==> src/rtl/seg7_pkg.sv <==
// Shared types and constants for the 7-segment scan controller.
package seg7_pkg;
   typedef enum logic {BLANK, DRIVE} scan_state_t;
   localparam logic [6:0] SEG_OFF    = 7'b0000000;
   localparam logic [3:0] DIGIT_BITS = 4;
endpackage

==> src/rtl/seg7_scan_ctrl_bin2seg.sv <==
// Binary-to-7-segment decoder, {a,b,c,d,e,f,g} active-high.
// Codes 10..15 have no glyph and render as "0".
module binary_to_7segm (
   input  logic [3:0] code_i,
   output logic [6:0] seg_o
);
   always_comb begin
      seg_o = 7'b1111110;
      case (code_i)
         4'd0:    seg_o = 7'b1111110;
         4'd1:    seg_o = 7'b0110000;
         4'd2:    seg_o = 7'b1101101;
         4'd3:    seg_o = 7'b1111001;
         4'd4:    seg_o = 7'b0110011;
         4'd5:    seg_o = 7'b1011011;
         4'd6:    seg_o = 7'b1011111;
         4'd7:    seg_o = 7'b1110000;
         4'd8:    seg_o = 7'b1111111;
         4'd9:    seg_o = 7'b1111011;
         default: seg_o = 7'b1111110;
      endcase
   end
endmodule

==> src/rtl/seg7_scan_ctrl.sv <==
// Time-multiplexed scan of an N-digit common-anode display with per-slot blanking
// and frame-synchronous double buffering of the displayed value.
//
// state | meaning
// BLANK | leading part of a digit slot, all anodes off
// DRIVE | remainder of the slot, selected digit lit unless masked
module seg7_scan_ctrl
   import seg7_pkg::*;
#(
   parameter int N_DIGITS     = 4,
   parameter int REFRESH_DIV  = 27000,
   parameter int BLANK_CYCLES = 16
) (
   input  logic                                 clk,
   input  logic                                 rst_n,
   input  logic                                 load_i,
   input  logic [int'(DIGIT_BITS)*N_DIGITS-1:0] value_i,
   input  logic [N_DIGITS-1:0]                  blank_mask_i,
   output logic [N_DIGITS-1:0]                  anodes_o,
   output logic [6:0]                           segments_o,
   output logic                                 frame_o,
   output logic                                 load_ack_o
);
   localparam int DW    = int'(DIGIT_BITS);
   localparam int VAL_W = DW * N_DIGITS;
   localparam int CNT_W = $clog2(REFRESH_DIV);
   localparam int IDX_W = (N_DIGITS > 1) ? $clog2(N_DIGITS) : 1;
   localparam logic [CNT_W-1:0] CNT_LAST   = CNT_W'(REFRESH_DIV - 1);
   localparam logic [CNT_W-1:0] BLANK_LAST = CNT_W'(BLANK_CYCLES - 1);
   localparam logic [IDX_W-1:0] IDX_LAST   = IDX_W'(N_DIGITS - 1);

   scan_state_t         state_q, state_d;
   logic [CNT_W-1:0]    cnt_q, cnt_d;
   logic [IDX_W-1:0]    idx_q, idx_d;
   logic [VAL_W-1:0]    active_q, active_d;
   logic [VAL_W-1:0]    pending_q, pending_d;
   logic                pvalid_q, pvalid_d;
   logic [N_DIGITS-1:0] anodes_q, anodes_d;
   logic [6:0]          segments_q, segments_d;
   logic                frame_q, frame_d;
   logic                ack_q, ack_d;

   logic       slot_end;
   logic       frame_end;
   logic [3:0] digit_code;
   logic [6:0] dec_seg;

   binary_to_7segm u_dec (
      .code_i (digit_code),
      .seg_o  (dec_seg)
   );

   always_comb begin
      slot_end   = (cnt_q == CNT_LAST);
      frame_end  = slot_end && (idx_q == IDX_LAST);
      cnt_d      = slot_end ? '0 : cnt_q + 1'b1;
      idx_d      = idx_q;
      state_d    = state_q;
      active_d   = active_q;
      pending_d  = pending_q;
      pvalid_d   = pvalid_q;
      ack_d      = 1'b0;
      frame_d    = frame_end;
      anodes_d   = '1;
      segments_d = SEG_OFF;
      digit_code = '0;

      if (slot_end) begin
         idx_d = (idx_q == IDX_LAST) ? '0 : idx_q + 1'b1;
      end

      case (state_q)
         BLANK:   if (cnt_q == BLANK_LAST) state_d = DRIVE;
         DRIVE:   if (slot_end) state_d = BLANK;
         default: state_d = BLANK;
      endcase

      // A load landing on the boundary cycle skips pending and commits directly.
      if (frame_end) begin
         if (load_i) begin
            active_d = value_i;
            pvalid_d = 1'b0;
            ack_d    = 1'b1;
         end else if (pvalid_q) begin
            active_d = pending_q;
            pvalid_d = 1'b0;
            ack_d    = 1'b1;
         end
      end else if (load_i) begin
         pending_d = value_i;
         pvalid_d  = 1'b1;
      end

      for (int k = 0; k < N_DIGITS; k++) begin
         if (idx_q == IDX_W'(k)) digit_code = active_q[k*DW +: DW];
      end

      // Anodes and segments come from the same state so both pins switch on one edge.
      if ((state_q == DRIVE) && !blank_mask_i[idx_q]) begin
         anodes_d[idx_q] = 1'b0;
         segments_d      = dec_seg;
      end
   end

   always_ff @(posedge clk or negedge rst_n) begin
      if (!rst_n) begin
         state_q    <= BLANK;
         cnt_q      <= '0;
         idx_q      <= '0;
         active_q   <= '0;
         pending_q  <= '0;
         pvalid_q   <= 1'b0;
         anodes_q   <= '1;
         segments_q <= SEG_OFF;
         frame_q    <= 1'b0;
         ack_q      <= 1'b0;
      end else begin
         state_q    <= state_d;
         cnt_q      <= cnt_d;
         idx_q      <= idx_d;
         active_q   <= active_d;
         pending_q  <= pending_d;
         pvalid_q   <= pvalid_d;
         anodes_q   <= anodes_d;
         segments_q <= segments_d;
         frame_q    <= frame_d;
         ack_q      <= ack_d;
      end
   end

   assign anodes_o   = anodes_q;
   assign segments_o = segments_q;
   assign frame_o    = frame_q;
   assign load_ack_o = ack_q;
endmodule

==> config.mk <==
export PLATFORM = asap7
export DESIGN_NAME = seg7_scan_ctrl
export DESIGN_NICKNAME = d
export VERILOG_FILES = /design/src/rtl/seg7_pkg.sv /design/src/rtl/seg7_scan_ctrl_bin2seg.sv /design/src/rtl/seg7_scan_ctrl.sv
export SDC_FILE = /design/constraint.sdc
export NUM_CORES = 1
export LEC_CHECK = 0
export ABC_AREA = 1
export BUFFER_PORTS_ARGS = -buffer_cell BUFx4_ASAP7_75t_R
export CAP_MARGIN = 20
export CORE_MARGIN = 2.5
export CORE_UTILIZATION = 60
export CORNER = TC
export CTS_CLUSTER_SIZE = 25
export DETAILED_ROUTE_END_ITERATION = 12
export GPL_ROUTABILITY_DRIVEN = 0
export HOLD_SLACK_MARGIN = 6.0
export PLACE_DENSITY = 0.87
export SLEW_MARGIN = 20
export SYNTH_ARGS = -nofsm -noshare
export SYNTH_HDL_FRONTEND = slang
export SYNTH_SLANG_ARGS = --single-unit
export TNS_END_PERCENT = 1
==> constraint.sdc <==
# times in ps, capacitances in fF
create_clock -name clk -period 460 [get_ports clk]
set_clock_uncertainty 15 [all_clocks]
set_input_delay 92 -clock clk [delete_from_list [all_inputs] [get_ports clk]]
set_output_delay 92 -clock clk [all_outputs]
set_load 2 [all_outputs]
==> asap7_excerpts/config.mk <==
# Some lines of asap7/config.mk
# The design's config.mk overrides what is set with ?=.
export DONT_USE_CELLS          = *x1p*_ASAP7* *xp*_ASAP7*
export DONT_USE_CELLS          += SDF* ICG*
export PLACE_DENSITY ?= 0.60
export MIN_ROUTING_LAYER       ?= M2
export MIN_CLK_ROUTING_LAYER   ?= M4
export MAX_ROUTING_LAYER       ?= M7
==> asap7_excerpts/tech.lef <==
# Some lines of asap7/lef/asap7_tech_1x_201209.lef
LAYER M2
  TYPE ROUTING ;
  DIRECTION HORIZONTAL ;
  WIDTH 0.018 ;
  PITCH 0.045 0.036 ;
END M2
LAYER M3
  TYPE ROUTING ;
  DIRECTION VERTICAL ;
  PITCH 0.036 ;
  WIDTH 0.018 ;
END M3
LAYER M4
  TYPE ROUTING ;
  DIRECTION HORIZONTAL ;
  PITCH 0.048 ;
  WIDTH 0.024 ;
END M4
LAYER M5
  TYPE ROUTING ;
  DIRECTION VERTICAL ;
  PITCH 0.048 ;
  WIDTH 0.024 ;
END M5
LAYER M6
  TYPE ROUTING ;
  DIRECTION HORIZONTAL ;
  PITCH 0.064 ;
  WIDTH 0.032 ;
END M6
LAYER M7
  TYPE ROUTING ;
  DIRECTION VERTICAL ;
  PITCH 0.064 ;
  WIDTH 0.032 ;
  TYPE ROUTING ;
  DIRECTION VERTICAL ;
END M7
# Some lines of asap7/lef/asap7sc7p5t_28_R_1x_220121a.lef
SITE asap7sc7p5t
  CLASS CORE ;
  SIZE 0.054 BY 0.270 ;
END asap7sc7p5t
==> asap7_excerpts/setRC.tcl <==
# Some lines of asap7/setRC.tcl
# Resistance in kohm and capacitance in fF, per um of wire. Final timing uses extracted values instead.
set_layer_rc -layer M2 -resistance 4.62311E-02 -capacitance 1.84542E-01
set_layer_rc -layer M3 -resistance 3.63251E-02 -capacitance 1.53955E-01
set_layer_rc -layer M4 -resistance 2.03083E-02 -capacitance 1.89434E-01
set_layer_rc -layer M5 -resistance 1.93005E-02 -capacitance 1.71593E-01
set_layer_rc -layer M6 -resistance 1.18619E-02 -capacitance 1.76146E-01
set_layer_rc -layer M7 -resistance 1.25311E-02 -capacitance 1.47030E-01
set_wire_rc -signal -resistance 3.23151E-02 -capacitance 1.73323E-01
set_wire_rc -clock -resistance 5.13971E-02 -capacitance 1.44549E-01
==> asap7_excerpts/cells.lib <==
/* An excerpt, not the whole library; the values are those that the flow read. Cells: for some kinds
   of gate, the type with the most instances after synthesis of run 1. Some cells of the worst setup
   path after layout of run 1 are included. Some of that path's arcs have their delay table, with
   only the index points near the path's slews and loads. Of an arc's conditions, only those that
   set its delay on the path are kept. Further tables are examples, with their first few index
   points only. Units and nominal conditions, the same in each file, are given once. Other cells,
   attributes and tables are omitted. */
/* asap7/lib/NLDM/asap7sc7p5t_AO_RVT_TT_nldm_211120.lib.gz */
library (asap7sc7p5t_AO_RVT_TT_nldm_211120) {
  delay_model : table_lookup;
  capacitive_load_unit (1,ff);
  leakage_power_unit : "1pW";
  time_unit : "1ps";
  voltage_unit : "1V";
  input_threshold_pct_fall : 50;
  input_threshold_pct_rise : 50;
  nom_temperature : 25;
  nom_voltage : 0.7;
  output_threshold_pct_fall : 50;
  output_threshold_pct_rise : 50;
  slew_lower_threshold_pct_fall : 10;
  slew_lower_threshold_pct_rise : 10;
  slew_upper_threshold_pct_fall : 90;
  slew_upper_threshold_pct_rise : 90;
  operating_conditions (PVT_0P7V_25C) {
    process : 1;
    temperature : 25;
    voltage : 0.7;
  }
  lu_table_template (delay_template_7x7_x1) {
    variable_1 : input_net_transition;
    variable_2 : total_output_net_capacitance;
  }
  cell (AOI21x1_ASAP7_75t_R) {
    area : 0.11664;
    pin (Y) {
      direction : output;
      function : "(!A1 * !B) + (!A2 * !B)";
      timing () {
        related_pin : "B";
        timing_sense : negative_unate;
        timing_type : combinational;
        when : "(A1 * !A2)";
        cell_rise (delay_template_7x7_x1) {
          index_1 ("10, 20, 40");
          index_2 ("0.36, 0.72, 1.44, 2.88");
          values ( \
            "10.3047, 11.7541, 14.7002, 20.4118", \
            "13.0771, 14.8806, 17.9231, 23.5692", \
            "16.8376, 19.17, 23.2923, 30.0869" \
          );
        }
      }
    }
    pin (A1) {
      direction : input;
      capacitance : 1.11252;
    }
    pin (A2) {
      direction : input;
      capacitance : 0.963289;
    }
    pin (B) {
      direction : input;
      capacitance : 1.13437;
    }
  }
}
/* asap7/lib/NLDM/asap7sc7p5t_INVBUF_RVT_TT_nldm_220122.lib.gz */
library (asap7sc7p5t_INVBUF_RVT_TT_nldm_211120) {
  lu_table_template (delay_template_7x7_x1) {
    variable_1 : input_net_transition;
    variable_2 : total_output_net_capacitance;
  }
  cell (INVx1_ASAP7_75t_R) {
    area : 0.04374;
    leakage_power () {
      value : 51.1588;
    }
    pin (Y) {
      direction : output;
      function : "!A";
      timing () {
        related_pin : "A";
        timing_sense : negative_unate;
        timing_type : combinational;
        cell_rise (delay_template_7x7_x1) {
          index_1 ("20, 40, 80, 160, 320");
          index_2 ("0.72, 1.44, 2.88, 5.76, 11.52");
          values ( \
            "11.5932, 15.2686, 21.1646, 32.4575, 55.0418", \
            "15.6899, 20.6986, 28.2361, 39.9619, 62.513", \
            "21.0838, 28.1233, 38.7407, 54.3196, 77.9532", \
            "28.5652, 38.3047, 53.061, 74.7708, 106.1", \
            "38.8422, 52.0426, 72.259, 102.852, 146.785" \
          );
        }
      }
    }
    pin (A) {
      direction : input;
      capacitance : 0.619928;
    }
  }
}
/* asap7/lib/NLDM/asap7sc7p5t_OA_RVT_TT_nldm_211120.lib.gz */
library (asap7sc7p5t_OA_RVT_TT_nldm_211120) {
  cell (OAI21x1_ASAP7_75t_R) {
    area : 0.11664;
    leakage_power () {
      value : 140.085;
    }
    pin (Y) {
      direction : output;
      function : "(!A1 * !A2) + (!B)";
    }
    pin (A1) {
      direction : input;
      capacitance : 1.1124;
    }
    pin (A2) {
      direction : input;
      capacitance : 0.952497;
    }
    pin (B) {
      direction : input;
      capacitance : 1.25069;
    }
  }
}
/* asap7/lib/NLDM/asap7sc7p5t_SEQ_RVT_TT_nldm_220123.lib */
library (asap7sc7p5t_SEQ_RVT_TT_nldm_220123) {
  lu_table_template (delay_template_7x7) {
    variable_1 : input_net_transition;
    variable_2 : total_output_net_capacitance;
  }
  power_lut_template (passive_power_template_7x1) {
    variable_1 : input_transition_time;
  }
  cell (DFFASRHQNx1_ASAP7_75t_R) {
    area : 0.37908;
    leakage_power () {
      value : 288.555;
    }
    pin (QN) {
      direction : output;
      function : "IQN";
      timing () {
        related_pin : "CLK";
        timing_sense : non_unate;
        timing_type : rising_edge;
        cell_fall (delay_template_7x7) {
          index_1 ("20, 40");
          index_2 ("5.76, 11.52");
          values ( \
            "85.7377, 107.359", \
            "91.4094, 113.046" \
          );
        }
      }
    }
    pin (CLK) {
      direction : input;
      capacitance : 0.462899;
      internal_power () {
        when : "(!D * !RESETN * !SETN * !QN)";
        rise_power (passive_power_template_7x1) {
          index_1 ("5, 10, 20");
          values ( \
            "0.267014, 0.264108, 0.259228" \
          );
        }
      }
    }
    pin (D) {
      direction : input;
      capacitance : 0.561679;
    }
    pin (RESETN) {
      direction : input;
      capacitance : 0.73979;
    }
    pin (SETN) {
      direction : input;
      capacitance : 1.07945;
    }
    ff (IQN,IQNN) {
      clear : "!SETN";
      clocked_on : "CLK";
      next_state : "!D";
      preset : "!RESETN";
    }
  }
}
/* asap7/lib/NLDM/asap7sc7p5t_SIMPLE_RVT_TT_nldm_211120.lib.gz */
library (asap7sc7p5t_SIMPLE_RVT_TT_nldm_211120) {
  lu_table_template (delay_template_7x7_x1) {
    variable_1 : input_net_transition;
    variable_2 : total_output_net_capacitance;
  }
  cell (NAND2x1_ASAP7_75t_R) {
    area : 0.08748;
    leakage_power () {
      value : 91.2355;
    }
    pin (Y) {
      direction : output;
      function : "(!A) + (!B)";
      timing () {
        related_pin : "B";
        timing_sense : negative_unate;
        timing_type : combinational;
        cell_rise (delay_template_7x7_x1) {
          index_1 ("20, 40");
          index_2 ("0.72, 1.44, 2.88");
          values ( \
            "13.3084, 16.7799, 22.6515", \
            "17.7759, 22.5123, 29.8862" \
          );
        }
        cell_fall (delay_template_7x7_x1) {
          index_1 ("20, 40");
          index_2 ("0.72, 1.44, 2.88, 5.76, 11.52");
          values ( \
            "10.2158, 13.1088, 17.7457, 25.9856, 42.3784", \
            "12.9037, 16.8992, 23.1671, 32.7547, 49.335" \
          );
        }
      }
    }
    pin (A) {
      direction : input;
      capacitance : 0.990183;
    }
    pin (B) {
      direction : input;
      capacitance : 0.990331;
    }
  }
  cell (NOR2x1_ASAP7_75t_R) {
    area : 0.08748;
    leakage_power () {
      value : 82.0628;
    }
    pin (Y) {
      direction : output;
      function : "(!A * !B)";
      timing () {
        related_pin : "B";
        timing_sense : negative_unate;
        timing_type : combinational;
        cell_rise (delay_template_7x7_x1) {
          index_1 ("10, 20");
          index_2 ("1.44, 2.88, 5.76, 11.52");
          values ( \
            "12.7294, 18.3724, 29.6078, 52.0548", \
            "15.8252, 21.623, 32.8967, 55.2697" \
          );
        }
      }
    }
    pin (A) {
      direction : input;
      capacitance : 1.00136;
    }
    pin (B) {
      direction : input;
      capacitance : 1.01718;
    }
  }
}
# Word level (Yosys, flattened, before mapping)
# Memories as Yosys holds them, arrays and structs flattened.
# Index checks and enable logic that the tools add are counted.
[word_totals]
regBits = 64
rom_bits = 112
inputBits = 23
output_inout_bits = 13
word_cells = 54
memories = 1
[classes]
addsub = 2
magnitude_cmp = 2
n_eq_ne = 5
muxes = 22
bitwise_logic = 3
reduce_logical = 9
[memory_table]
columns = ["memory", "depth", "width", "read_ports", "rd_ports_with_merged_regs", "write_ports", "line", "source"]
rows = [
  ["(name not given)", 16, 7, 1, 0, 0, "seg7_scan_ctrl_bin2seg.sv:9", "case (code_i)"],
]
[ops]
columns = ["operator", "n"]
rows = [
  ["2-to-1 mux 16 bit", 2],
  ["2-to-1 mux 4 bit", 5],
  ["adder 15 x 1 -> 15 bit (second input constant)", 1],
  ["== test 15 bit (second input constant)", 1],
  ["== test 15 x 4 -> 1 bit (second input constant)", 1],
  ["2-to-1 mux 15 bit", 1],
  ["2-to-1 mux 1 bit", 9],
  ["2-to-1 mux 7 bit", 1],
  ["== test 2 bit (second input constant)", 2],
  ["NOT 4 bit", 1],
  ["AND reduction 2 bit", 2],
  ["nonzero test 2 bit", 2],
  ["logical AND 1 bit", 3],
  ["< comparator 2 x 3 -> 1 bit (second input constant)", 1],
  ["adder 2 x 1 -> 2 bit (second input constant)", 1],
  ["binary-select mux 1 bit (select 2 bit)", 1],
  ["demux 1 bit (select 2 bit)", 1],
  ["== test 2 x 1 -> 1 bit (second input constant)", 1],
  ["greater-or-equal comparator 2 x 1 -> 1 bit (second input constant)", 1],
  ["logical NOT 2 bit", 1],
  ["2-to-1 mux 2 bit", 1],
  ["NOT 1 bit", 2],
  ["case mux 1 bit (2 select lines)", 1],
  ["logical NOT 1 bit", 1],
]

# Depth between registers and ports, before layout
# Gate-level depths: netlist of run 1.
# An unclocked memory read counts as a cell.
[logic_depth]
ltp_word = 7
mapped_depth = 10
ltp_nobuf = 9

# Hierarchy
# Synthesis of run 1 repeated with hierarchy kept, for this count alone.
[hier_totals]
cells_unflattened = 400
hier_area_um2 = 57.401
[modules_own_cells]
columns = ["mod", "n_inst", "cells_each", "area_per_inst_um2"]
rows = [
  ["seg7_scan_ctrl", 1, 377, 54.733],
  ["binary_to_7segm", 1, 23, 2.668],
]

# Worst setup path after synthesis of run 1
# No wires, ideal clock.
[synth_path]
path_kind = "input to register"
startpoint = "input load_i"
endpoint = "register active_q[10]"
setup_time_ps = 20.5
arrival_time_ps = 282.5
t_required_ps = 424.5
slack_ps = 142.0
cell_stages = 6
cell_sequence = "BUFx3 > NOR2x2 > INVx1 > BUFx5 > NAND3x2 > NAND2x2"
[synth_between]
elab_chain_cells = 2
elab_cells_between_ends = 3
[synth_rtl]
columns = ["item", "line", "source"]
rows = [
  ["start: declaration", "seg7_scan_ctrl.sv:16", "input logic load_i,"],
  ["nonzero test 2 bit (no line)", "n/a", ""],
  ["AND reduction 2 bit (no line)", "n/a", ""],
  ["end signal: assignment", "seg7_scan_ctrl.sv:121", "active_q <= active_d;"],
  ["end: declaration", "seg7_scan_ctrl.sv:35", "logic [VAL_W-1:0] active_q, active_d;"],
]
# Several ways; a longest one is shown, not always the timed one.
# A chain may end at the register's enable or synchronous reset.

# Worst setup path after layout of run 1
[layout_path]
startpoint = "register idx_q[1]"
endpoint = "register segments_q[0], in the netlist segments_o[0]"
[layout_between]
elab_chain_cells = 7
elab_cells_between_ends = 14
[layout_rtl]
columns = ["item", "line", "source"]
rows = [
  ["start: declaration", "seg7_scan_ctrl.sv:34", "logic [IDX_W-1:0] idx_q, idx_d;"],
  ["start signal: assignment", "seg7_scan_ctrl.sv:120", "idx_q <= idx_d;"],
  ["logical NOT 2 bit", "seg7_scan_ctrl.sv:95", "if (idx_q == IDX_W'(k)) digit_code = active_q[k*DW +: DW];"],
  ["2-to-1 mux 4 bit (4 in series)", "seg7_scan_ctrl.sv:95", ""],
  ["memory read (16 x 7 bit)", "n/a", ""],
  ["2-to-1 mux 7 bit *", "seg7_scan_ctrl.sv:99", "if ((state_q == DRIVE) && !blank_mask_i[idx_q]) begin"],
  ["via segments_d[0]", "seg7_scan_ctrl.sv:39", "logic [6:0] segments_q, segments_d;"],
  ["end signal: assignment", "seg7_scan_ctrl.sv:125", "segments_q <= segments_d;"],
  ["end: declaration", "seg7_scan_ctrl.sv:39", ""],
]
# Mark *: on every way through the listed nets, which the timed path passes. The rest lies on a longest branch. The select of a mux whose other input is x is not followed.

# The excerpt's cells in the synthesized netlist of run 1
[synth_cell_usage]
columns = ["lib_cell", "n", "area_um2"]
rows = [
  ["NOR2x1", 69, 6.036],
  ["DFFASRHQNx1", 64, 24.261],
  ["INVx1", 52, 2.274],
  ["NAND2x1", 30, 2.624],
  ["OAI21x1", 23, 2.683],
  ["AOI21x1", 15, 1.750],
  ["types not in the excerpt (26)", 148, 19.041],
  ["total", 401, 58.670],
]

# Slew, load and delay along the final worst setup path of run 1
# With extracted wires. A load is pins plus wire; the timer also models wire resistance, so a delay can differ from the table's value at that load.
[layout_path_start]
path_kind = "register to register"
launch_clk_at_ps = 61.3
[layout_path_arcs]
columns = ["lib_cell", "arc", "edges", "input_wire_delay_ps", "input_slew_ps", "output_load_fF", "arc_delay_ps", "out_arrival_ps"]
rows = [
  ["DFFASRHQNx1", "CLK to QN", "rise to fall", 0.0, 30.3, 11.19, 108.5, 169.8],
  ["INVx1", "A to Y", "fall to rise", 0.7, 94.8, 5.91, 58.5, 229.0],
  ["NOR3x1", "A to Y", "rise to fall", 0.8, 72.0, 2.14, 30.5, 260.3],
  ["INVx1", "A to Y", "fall to rise", 0.2, 49.0, 1.14, 20.0, 280.5],
  ["NAND2x1", "B to Y", "rise to fall", 0.1, 22.6, 1.16, 12.4, 293.0],
  ["NOR2x1", "B to Y", "fall to rise", 0.1, 14.1, 3.07, 20.4, 313.6],
  ["NAND2x1", "B to Y", "rise to fall", 0.1, 31.9, 3.37, 22.4, 336.1],
  ["NAND2x1", "B to Y", "fall to rise", 0.3, 31.9, 2.25, 23.9, 360.3],
  ["NAND2x1", "B to Y", "rise to fall", 0.1, 28.6, 1.26, 13.8, 374.2],
  ["AOI21x1", "B to Y", "fall to rise", 0.1, 18.0, 0.74, 14.3, 388.7],
]
[layout_capture]
arrival_time_ps = 388.8
t_required_ps = 486.2
slack_ps = 97.4

==> results of run 1 <==
==> per-stage QoR <==
step	setup slack (ps)	cell area (um^2)	util (%)
floorplan	142.0	61.43	-
global placement	111.3	66.00	71.07
detailed placement	100.9	66.00	71.07
global route	79.80	67.56	72.75
finish	97.43	67.56	72.75
CTS	98.83	67.56	72.75
==> layout by cell type, fill, tap and decap left out, types with 8 or more instances in the layout <==
| cell type | netlist | routed |
|---|---|---|
| NOR2x1 | 69 | 69 |
| DFFASRHQNx1 | 64 | 64 |
| TIEHIx1 | 1 | 64 |
| INVx1 | 52 | 52 |
| BUFx4 | 0 | 35 |
| NAND2x1 | 30 | 30 |
| OAI21x1 | 23 | 23 |
| AND2x2 | 22 | 22 |
| AO21x1 | 22 | 22 |
| AOI21x1 | 15 | 15 |
| NAND2x2 | 13 | 13 |
| BUFx2 | 7 | 12 |
| NAND3x1 | 11 | 11 |
| NAND3x2 | 11 | 11 |
| AND3x1 | 10 | 10 |
| NOR3x1 | 9 | 9 |
| NOR2x2 | 8 | 8 |
| XOR2x2 | 8 | 8 |
==> critical path: stages, from the launching register on <==
cell,delay [ps]
DFFASRHQNx1,109
INVx1,58
NOR3x1,31
INVx1,20
NAND2x1,12
NOR2x1,20
NAND2x1,22
NAND2x1,24
NAND2x1,14
AOI21x1,14
==> flip-flops by register name, indices dropped and copies added, names as in the netlist <==
register and count:
state_q 1, segments_o 7, pending_q 16, load_ack_o 1, idx_q 2, frame_o 1
cnt_q 15, anodes_o 4, pvalid_q 1, active_q 16
==> worst min-delay path by stage <==
stage                     cells past startpoint                         to                from  slack (ps)
after floorplan                               0         cnt_q[0]$_DFF_PN0_  cnt_q[0]$_DFF_PN0_          39
after global placement                        0         cnt_q[0]$_DFF_PN0_  cnt_q[0]$_DFF_PN0_          41
after detailed placement                      0         cnt_q[0]$_DFF_PN0_  cnt_q[0]$_DFF_PN0_          41
after CTS                                     3   pending_q[6]$_DFFE_PN0P_          value_i[6]          36
after global routing                          3  pending_q[10]$_DFFE_PN0P_         value_i[10]          32
final                                         1    segments_o[3]$_DFF_PN0_               rst_n          30
==> layer usage <==
metal	vias up	share of wire (%)	global-route usage, %
M7	-	0	0
M2	1923	40	12.21
M6	0	0	0
M5	0	2.1	1.370
M3	174	48	9.777
M4	16	9.8	1.993
M1	1380	-	-
==> where the power goes <==
part / switching [W] / leakage [nW] / internal [W]
Sequential: 0.00000273 / 10.6 / 0.000116
Combinational: 0.0000214 / 37.3 / 0.0000146
Clock: 0.0000567 / 1.82 / 0.0000538
==> logic make-up after synthesis <==
group / count (synthesis) / synth area share (%)
AOI/OAI and AO/OA: 66 / 12.13
xor gates and xnor gates: 8 / 2.187
buffers and inverters: 73 / 7.530
DFF: 64 / 41.35
other: 1 / 0.07455
and+or+nand+nor: 189 / 36.73
==> final cells by class <==
class	instances	share of cell area (%)
Tie cell	64	4.143
Sequential cell	64	35.91
Multi-Input combinational cell	263	44.32
Clock inverter	1	0.1079
Tap cell	70	3.021
Timing Repair Buffer	40	6.107
Clock buffer	15	2.201
Inverter	59	4.186
==> metrics.log, run 1 <==
INFO  metric number_of_synthesis_warnings = 1
INFO  metric r2r_cells = 9
INFO  metric cts_num_sinks = 64
INFO  metric final_layout_size_suffix_gt1_share = 25.30%
INFO  metric ys.flop_type = DFFASRHQNx1
INFO  metric postSynthAreaPerCell = 0.1463 um^2
INFO  metric irDropWorstVdd = 0.001737 V
INFO  metric worst_r2r_endpoint = segments_o[0]$_DFF_PN0_
INFO  metric cp_max_fo = 9
INFO  metric detailroute.wirelength.m4 = 89 um
INFO  metric cts.repair.resized = 0
INFO  metric final-instance-count-excl-fill = 576
INFO  metric setup_total_negative_slack = 0 ps
INFO  metric dp_cells = 560
INFO  metric area_growth = 15.16%
INFO  metric hold_buffers = 0
INFO  metric routed_wire_length_per_instance = 1.573 um
INFO  metric pin_count_of_the_biggest_net_entering_global_routing = 65
INFO  metric timing_max_transition_violations_final = 0
INFO  metric row_count = 35
INFO  metric ys_seq_elements = 64
INFO  metric htree_num_levels = 3
INFO  metric synth_cell_type_count = 32
INFO  metric per_cell_via_count_in_the_routed_design = 6.064
INFO  metric cts_buf_count = 9
INFO  metric fp.dieArea = 221.7 um^2
INFO  metric timing.final.hold_violations = 0
INFO  metric maxCapViolations = 0
INFO  metric die-height = 14.89 um
INFO  metric worst-slew-pin-transition = 183.3 ps
INFO  metric buffer_ports.inserted = 35
INFO  metric hold_class = input pin to async pin
INFO  metric worst-endpoint-arrival = 389 ps
INFO  metric postSynth.asyncResetShare = 100.0%
INFO  metric worstPathRequired = 486 ps
INFO  metric grt_pass1_vias = 3340
INFO  metric yosysMostFrequentCell = NOR2x1
INFO  metric worstSetupStartpoint = idx_q[1]$_DFFE_PN0P_
INFO  metric run_status = complete, no violations
INFO  metric drt-initial-drc-count = 81
INFO  metric clk_latency = 63 ps
INFO  metric global_route.usage.total = 5.198%
INFO  metric yosysTopAreaCell = DFFASRHQNx1
INFO  metric regArea = 24.26 um^2
INFO  metric grt_overflow = 0
INFO  metric synthCells = 401
INFO  metric cts-root-buf = BUFx2
INFO  metric setup.worst_path.class = register to register
INFO  metric initial_core_util = 63.17%
INFO  metric total_power = 0.0002658 W
INFO  metric routed-wl-m3 = 435 um
INFO  metric first_pass_iters = 4
INFO  metric critPathCaptureType = register
INFO  metric detailroute.via_count = 3493
INFO  metric remaining_drc_errors = 0
INFO  metric tritoncts = built
INFO  metric routed_wl = 906 um
INFO  metric antenna-diode-count = 0
INFO  metric multiInputGateArea = 29.95 um^2
INFO  metric crit_path_end = segments_o[0]$_DFF_PN0_
INFO  metric hold-worst-slack = 29.79 ps
INFO  metric yosys.area.top_type_share = 41.35%
INFO  metric antenna_violating_nets_remaining = 0
INFO  metric startpoint_type = register
INFO  metric setup_viol = 0
INFO  metric setup.reg_to_reg.worst_slack = 97 ps
INFO  metric routedLengthm2 = 362 um
INFO  metric yosysSeqAreaShare = 41.35%
INFO  metric portion_of_the_clock_cycle_consumed_by_the_worst_path_in_the_final_layout = 78.82%
INFO  metric time_the_worst_path_needs_with_i_o_delays_and_setup = 362.6 ps
INFO  metric yosys-top-cells-count = NOR2x1 (69), DFFASRHQNx1 (64), INVx1 (52)
INFO  metric path_clk_slew = 32 ps
INFO  metric power_density = 3933 mW/mm^2
INFO  metric core_area = 92.87 um^2
INFO  metric hpwl = 715.6 um
INFO  metric finish.net_count = 524
INFO  metric post-cts-setup-buffers = 0
INFO  metric n_fill_cell = 471
INFO  metric yosys-top-cells-area = DFFASRHQNx1 (41%), NOR2x1 (10%), NAND3x2 (5.5%)
INFO  metric synthesis.area = 58.67 um^2
INFO  metric floorplan.io_pins = 36
INFO  metric slew-limit-headroom = 42.73%
INFO  metric max_freq = 2758 MHz
INFO  metric die_width = 14.89 um
INFO  metric clk_path_buf_depth = 2
INFO  metric power.static_leakage = 49.71 nW
INFO  metric global_route_wire_length_before_repair = 1.575 mm
INFO  metric r2r_start = idx_q[1]$_DFFE_PN0P_
INFO  metric rsz_0062_raised_after_global_routing = no
Power figures use the tool's default switching activity.
==> run 2: changes to the inputs <==
CORE_UTILIZATION = 55   (was 60)
PLACE_DENSITY = 0.84   (was 0.87)
clock period = 320 ps   (was 460 ps; I/O delays follow)
==> run 2 against run 1 <==
Effect of this change:
- core utilization down 4.0 points
- sequential power is 44% higher
- critical path depth stayed put
- register-to-register slack got worse by 91 ps
- total power up 42%
- wire length down 0.11%
- die area up 6.0%
- largest cell class unchanged
==> metrics.log, run 2 (same netlist as run 1, synthesis figures left out) <==
INFO  metric place_area = 67.32 um^2 (+2.0%)
INFO  metric hold-worst-slack = 12.04 ps (-17.75 ps)
INFO  metric r2r_cells = 9 (unchanged)
INFO  metric routed_wl = 905 um (-0.11%)
INFO  metric startpoint_type = register
INFO  metric pin_count_of_the_biggest_net_entering_global_routing = 53 (-18%)
INFO  metric critPathBufInv = 2 (unchanged)
INFO  metric pwr-share-clk = 39.6% (-2.0 points)
INFO  metric antenna_violating_nets_remaining = 0 (unchanged)
INFO  metric antenna-diode-count = 0 (unchanged)
INFO  metric critical_path.cell_chain = INVx4, NOR2x2, NAND2x1, NOR2x2, NAND3x2, OAI21x1, BUFx6f, AND2x2, NOR2x1
INFO  metric drt-initial-drc-count = 102 (+26%)
INFO  metric timing.final.hold_violations = 0 (unchanged)
INFO  metric critPathCaptureType = register
INFO  metric cell_internal_pwr = 0.0002593 W (+40%)
INFO  metric grt_pass1_vias = 3264 (-2.3%)
INFO  metric setup_viol = 0 (unchanged)
INFO  metric layout.cells.most_common_list = NOR2x1 (69), DFFASRHQNx1 (64), TIEHIx1 (64)
INFO  metric per_cell_via_count_in_the_routed_design = 5.757 (-5.1%)
INFO  metric mostFrequentLayoutCell = NOR2x1
INFO  metric crit_path_end = pending_q[8]$_DFFE_PN0P_
INFO  metric net-switching-power = 0.0001168 W (+44%)
INFO  metric clk_latency = 64 ps (about the same)
INFO  metric hpwl = 713.9 um (-0.24%)
INFO  metric floorplan.io_pins = 36 (unchanged)
INFO  metric core_area = 102.5 um^2 (+10%)
INFO  metric critical_path_cell_count = 9 (unchanged)
INFO  metric worstPathRequired = 351 ps (-135 ps)
INFO  metric detailroute.wirelength.m4 = 78 um (-12%)
INFO  metric final_layout_size_suffix_gt1_share = 29.87% (+4.6 points)
INFO  metric worst-slew-pin-transition = 136.2 ps (-47.07 ps)
INFO  metric cts-root-buf = BUFx2
INFO  metric portion_of_total_power_attributed_to_combinational_logic = 14.9% (+1.3 points)
INFO  metric initial_core_util = 57.24% (-5.9 points)
INFO  metric path_clk_slew = 31 ps (about the same)
INFO  metric delay_of_the_slowest_cell_on_the_worst_path = 78 ps (-31 ps)
INFO  metric cts_num_sinks = 64 (unchanged)
INFO  metric setup.reg_to_reg.worst_slack = 7 ps (-91 ps)
INFO  metric remaining_drc_errors = 0 (unchanged)
INFO  metric switching_share = 31.05% (+0.62 points)
INFO  metric r2r_start = cnt_q[7]$_DFF_PN0_
INFO  metric detailroute.via_count = 3529 (+1.0%)
INFO  metric total_power = 0.0003762 W (+42%)
INFO  metric global_route.usage.total = 5.040% (-0.16 points)
INFO  metric worst_r2r_endpoint = pending_q[8]$_DFFE_PN0P_
INFO  metric slew-limit-headroom = 57.44% (+15 points)
INFO  metric top_layer_used = M5
INFO  metric seq_power_share = 45.5% (+0.7 points)
INFO  metric tritoncts = built
INFO  metric max_freq = 3190 MHz (+16%)
INFO  metric die-height = 15.33 um (+3.0%)
INFO  metric power_density = 5338 mW/mm^2 (+36%)
INFO  metric largest_registers = active_q x16, pending_q x16, cnt_q x15
INFO  metric crit_top_cell = NOR2x2
INFO  metric buffer_ports.inserted = 35 (unchanged)
INFO  metric grt_overflow = 0 (unchanged)
INFO  metric clk_path_buf_depth = 2 (unchanged)
INFO  metric finish.net_count = 557 (+6.3%)
INFO  metric worst_path_max_delay_cell = DFFASRHQNx1
INFO  metric routed-wl-m3 = 429 um (-1.4%)
INFO  metric run_status = complete, no violations
INFO  metric hold_class = input pin to register
INFO  metric cp_max_fo = 32 (+23)
INFO  metric die_width = 15.33 um (+3.0%)
INFO  metric stdcell_area = 70.48 um^2 (+4.3%)
INFO  metric fp.dieArea = 234.9 um^2 (+6.0%)
INFO  metric critical_path.top_delay_family = simple AND/OR/NAND/NOR gates
INFO  metric time_the_worst_path_needs_with_i_o_delays_and_setup = 313.5 ps (-49.08 ps)
INFO  metric htree_num_levels = 3 (unchanged)
INFO  metric first_pass_iters = 2 (-2)
INFO  metric cts_buf_count = 9 (unchanged)
INFO  metric irDropWorstVdd = 0.002085 V (+20%)
INFO  metric global_route_wire_length_before_repair = 1.553 mm (-1.4%)
INFO  metric portion_of_the_clock_cycle_consumed_by_the_worst_path_in_the_final_layout = 97.97% (+19 points)
INFO  metric setup_total_negative_slack = 0 ps (unchanged)
INFO  metric area_growth = 20.13%
INFO  metric row_count = 37 (+5.7%)
INFO  metric worstSetupStartpoint = cnt_q[7]$_DFF_PN0_
INFO  metric worst-endpoint-arrival = 344 ps (-44 ps)
INFO  metric setup.worst_path.class = register to register
INFO  metric timing_max_transition_violations_final = 0 (unchanged)
INFO  metric maxCapViolations = 0 (unchanged)
INFO  metric power.static_leakage = 54.54 nW (+9.7%)
INFO  metric routed_wire_length_per_instance = 1.476 um (-6.1%)
INFO  metric routedLengthm2 = 376 um (+3.9%)
[run 2: area by class of cell]
type	count	area, um^2
clock buffer	14	1.327
clock inverter	2	0.1458
fill	521	32.02
inverter	59	2.829
multi-input combinational	263	29.95
sequential	64	24.26
tap	74	2.158
tie	64	2.799
timing repair buffer	73	7.013
[run 2: how the worst min path moves through the flow]
stage,from,end,cells after the start
global placement,cnt_q[0]$_DFF_PN0_,cnt_q[0]$_DFF_PN0_,0
detailed placement,cnt_q[0]$_DFF_PN0_,cnt_q[0]$_DFF_PN0_,0
finish,value_i[1],pending_q[1]$_DFFE_PN0P_,3
global route,value_i[1],pending_q[1]$_DFFE_PN0P_,3
floorplan,rst_n,anodes_o[0]$_DFF_PN1_,0
CTS,value_i[9],pending_q[9]$_DFFE_PN0P_,3
[run 2: per-layer routing]
layer | track usage, % | up-vias
M3 | 9.184 | 149
M7 | 0 | -
M5 | 1.746 | 0
M2 | 11.85 | 1912
M4 | 1.952 | 20
M1 | - | 1448
M6 | 0 | 0
[run 2: timing repair]
action,in CTS,in global routing
endpoints found under the hold margin,13,15
setup endpoints to repair,3,30
pin swaps,0,1
hold buffers,1,15
gates resized for setup,0,2
setup buffers,1,3
[run 2: stage by stage]
step,cells,utilization [%],setup slack (ps)
final,613,68.76,6.510
after global routing,613,68.76,-0.1668
after CTS,595,67.33,4.007
after detailed placement,577,65.68,-1.621
after global placement,577,65.68,8.644
after floorplan,464,-,12.37
[run 2: power by group through the flow]
stage / Combinational [W] / Sequential, W / Clock [W]
after CTS: 0.0000531 / 0.000171 / 0.000152
after floorplan: 0.0000353 / 0.000176 / 0
after global placement: 0.0000522 / 0.000177 / 0
after detailed placement: 0.0000528 / 0.000177 / 0
after global routing: 0.0000595 / 0.000172 / 0.000161
final: 0.0000559 / 0.000171 / 0.000149
[run 2: worst min-delay path, delay by kind of cell]
family | cells | cell delay, ps
buffers and inverters | 1 | 23
and+or+nand+nor | 2 | 22
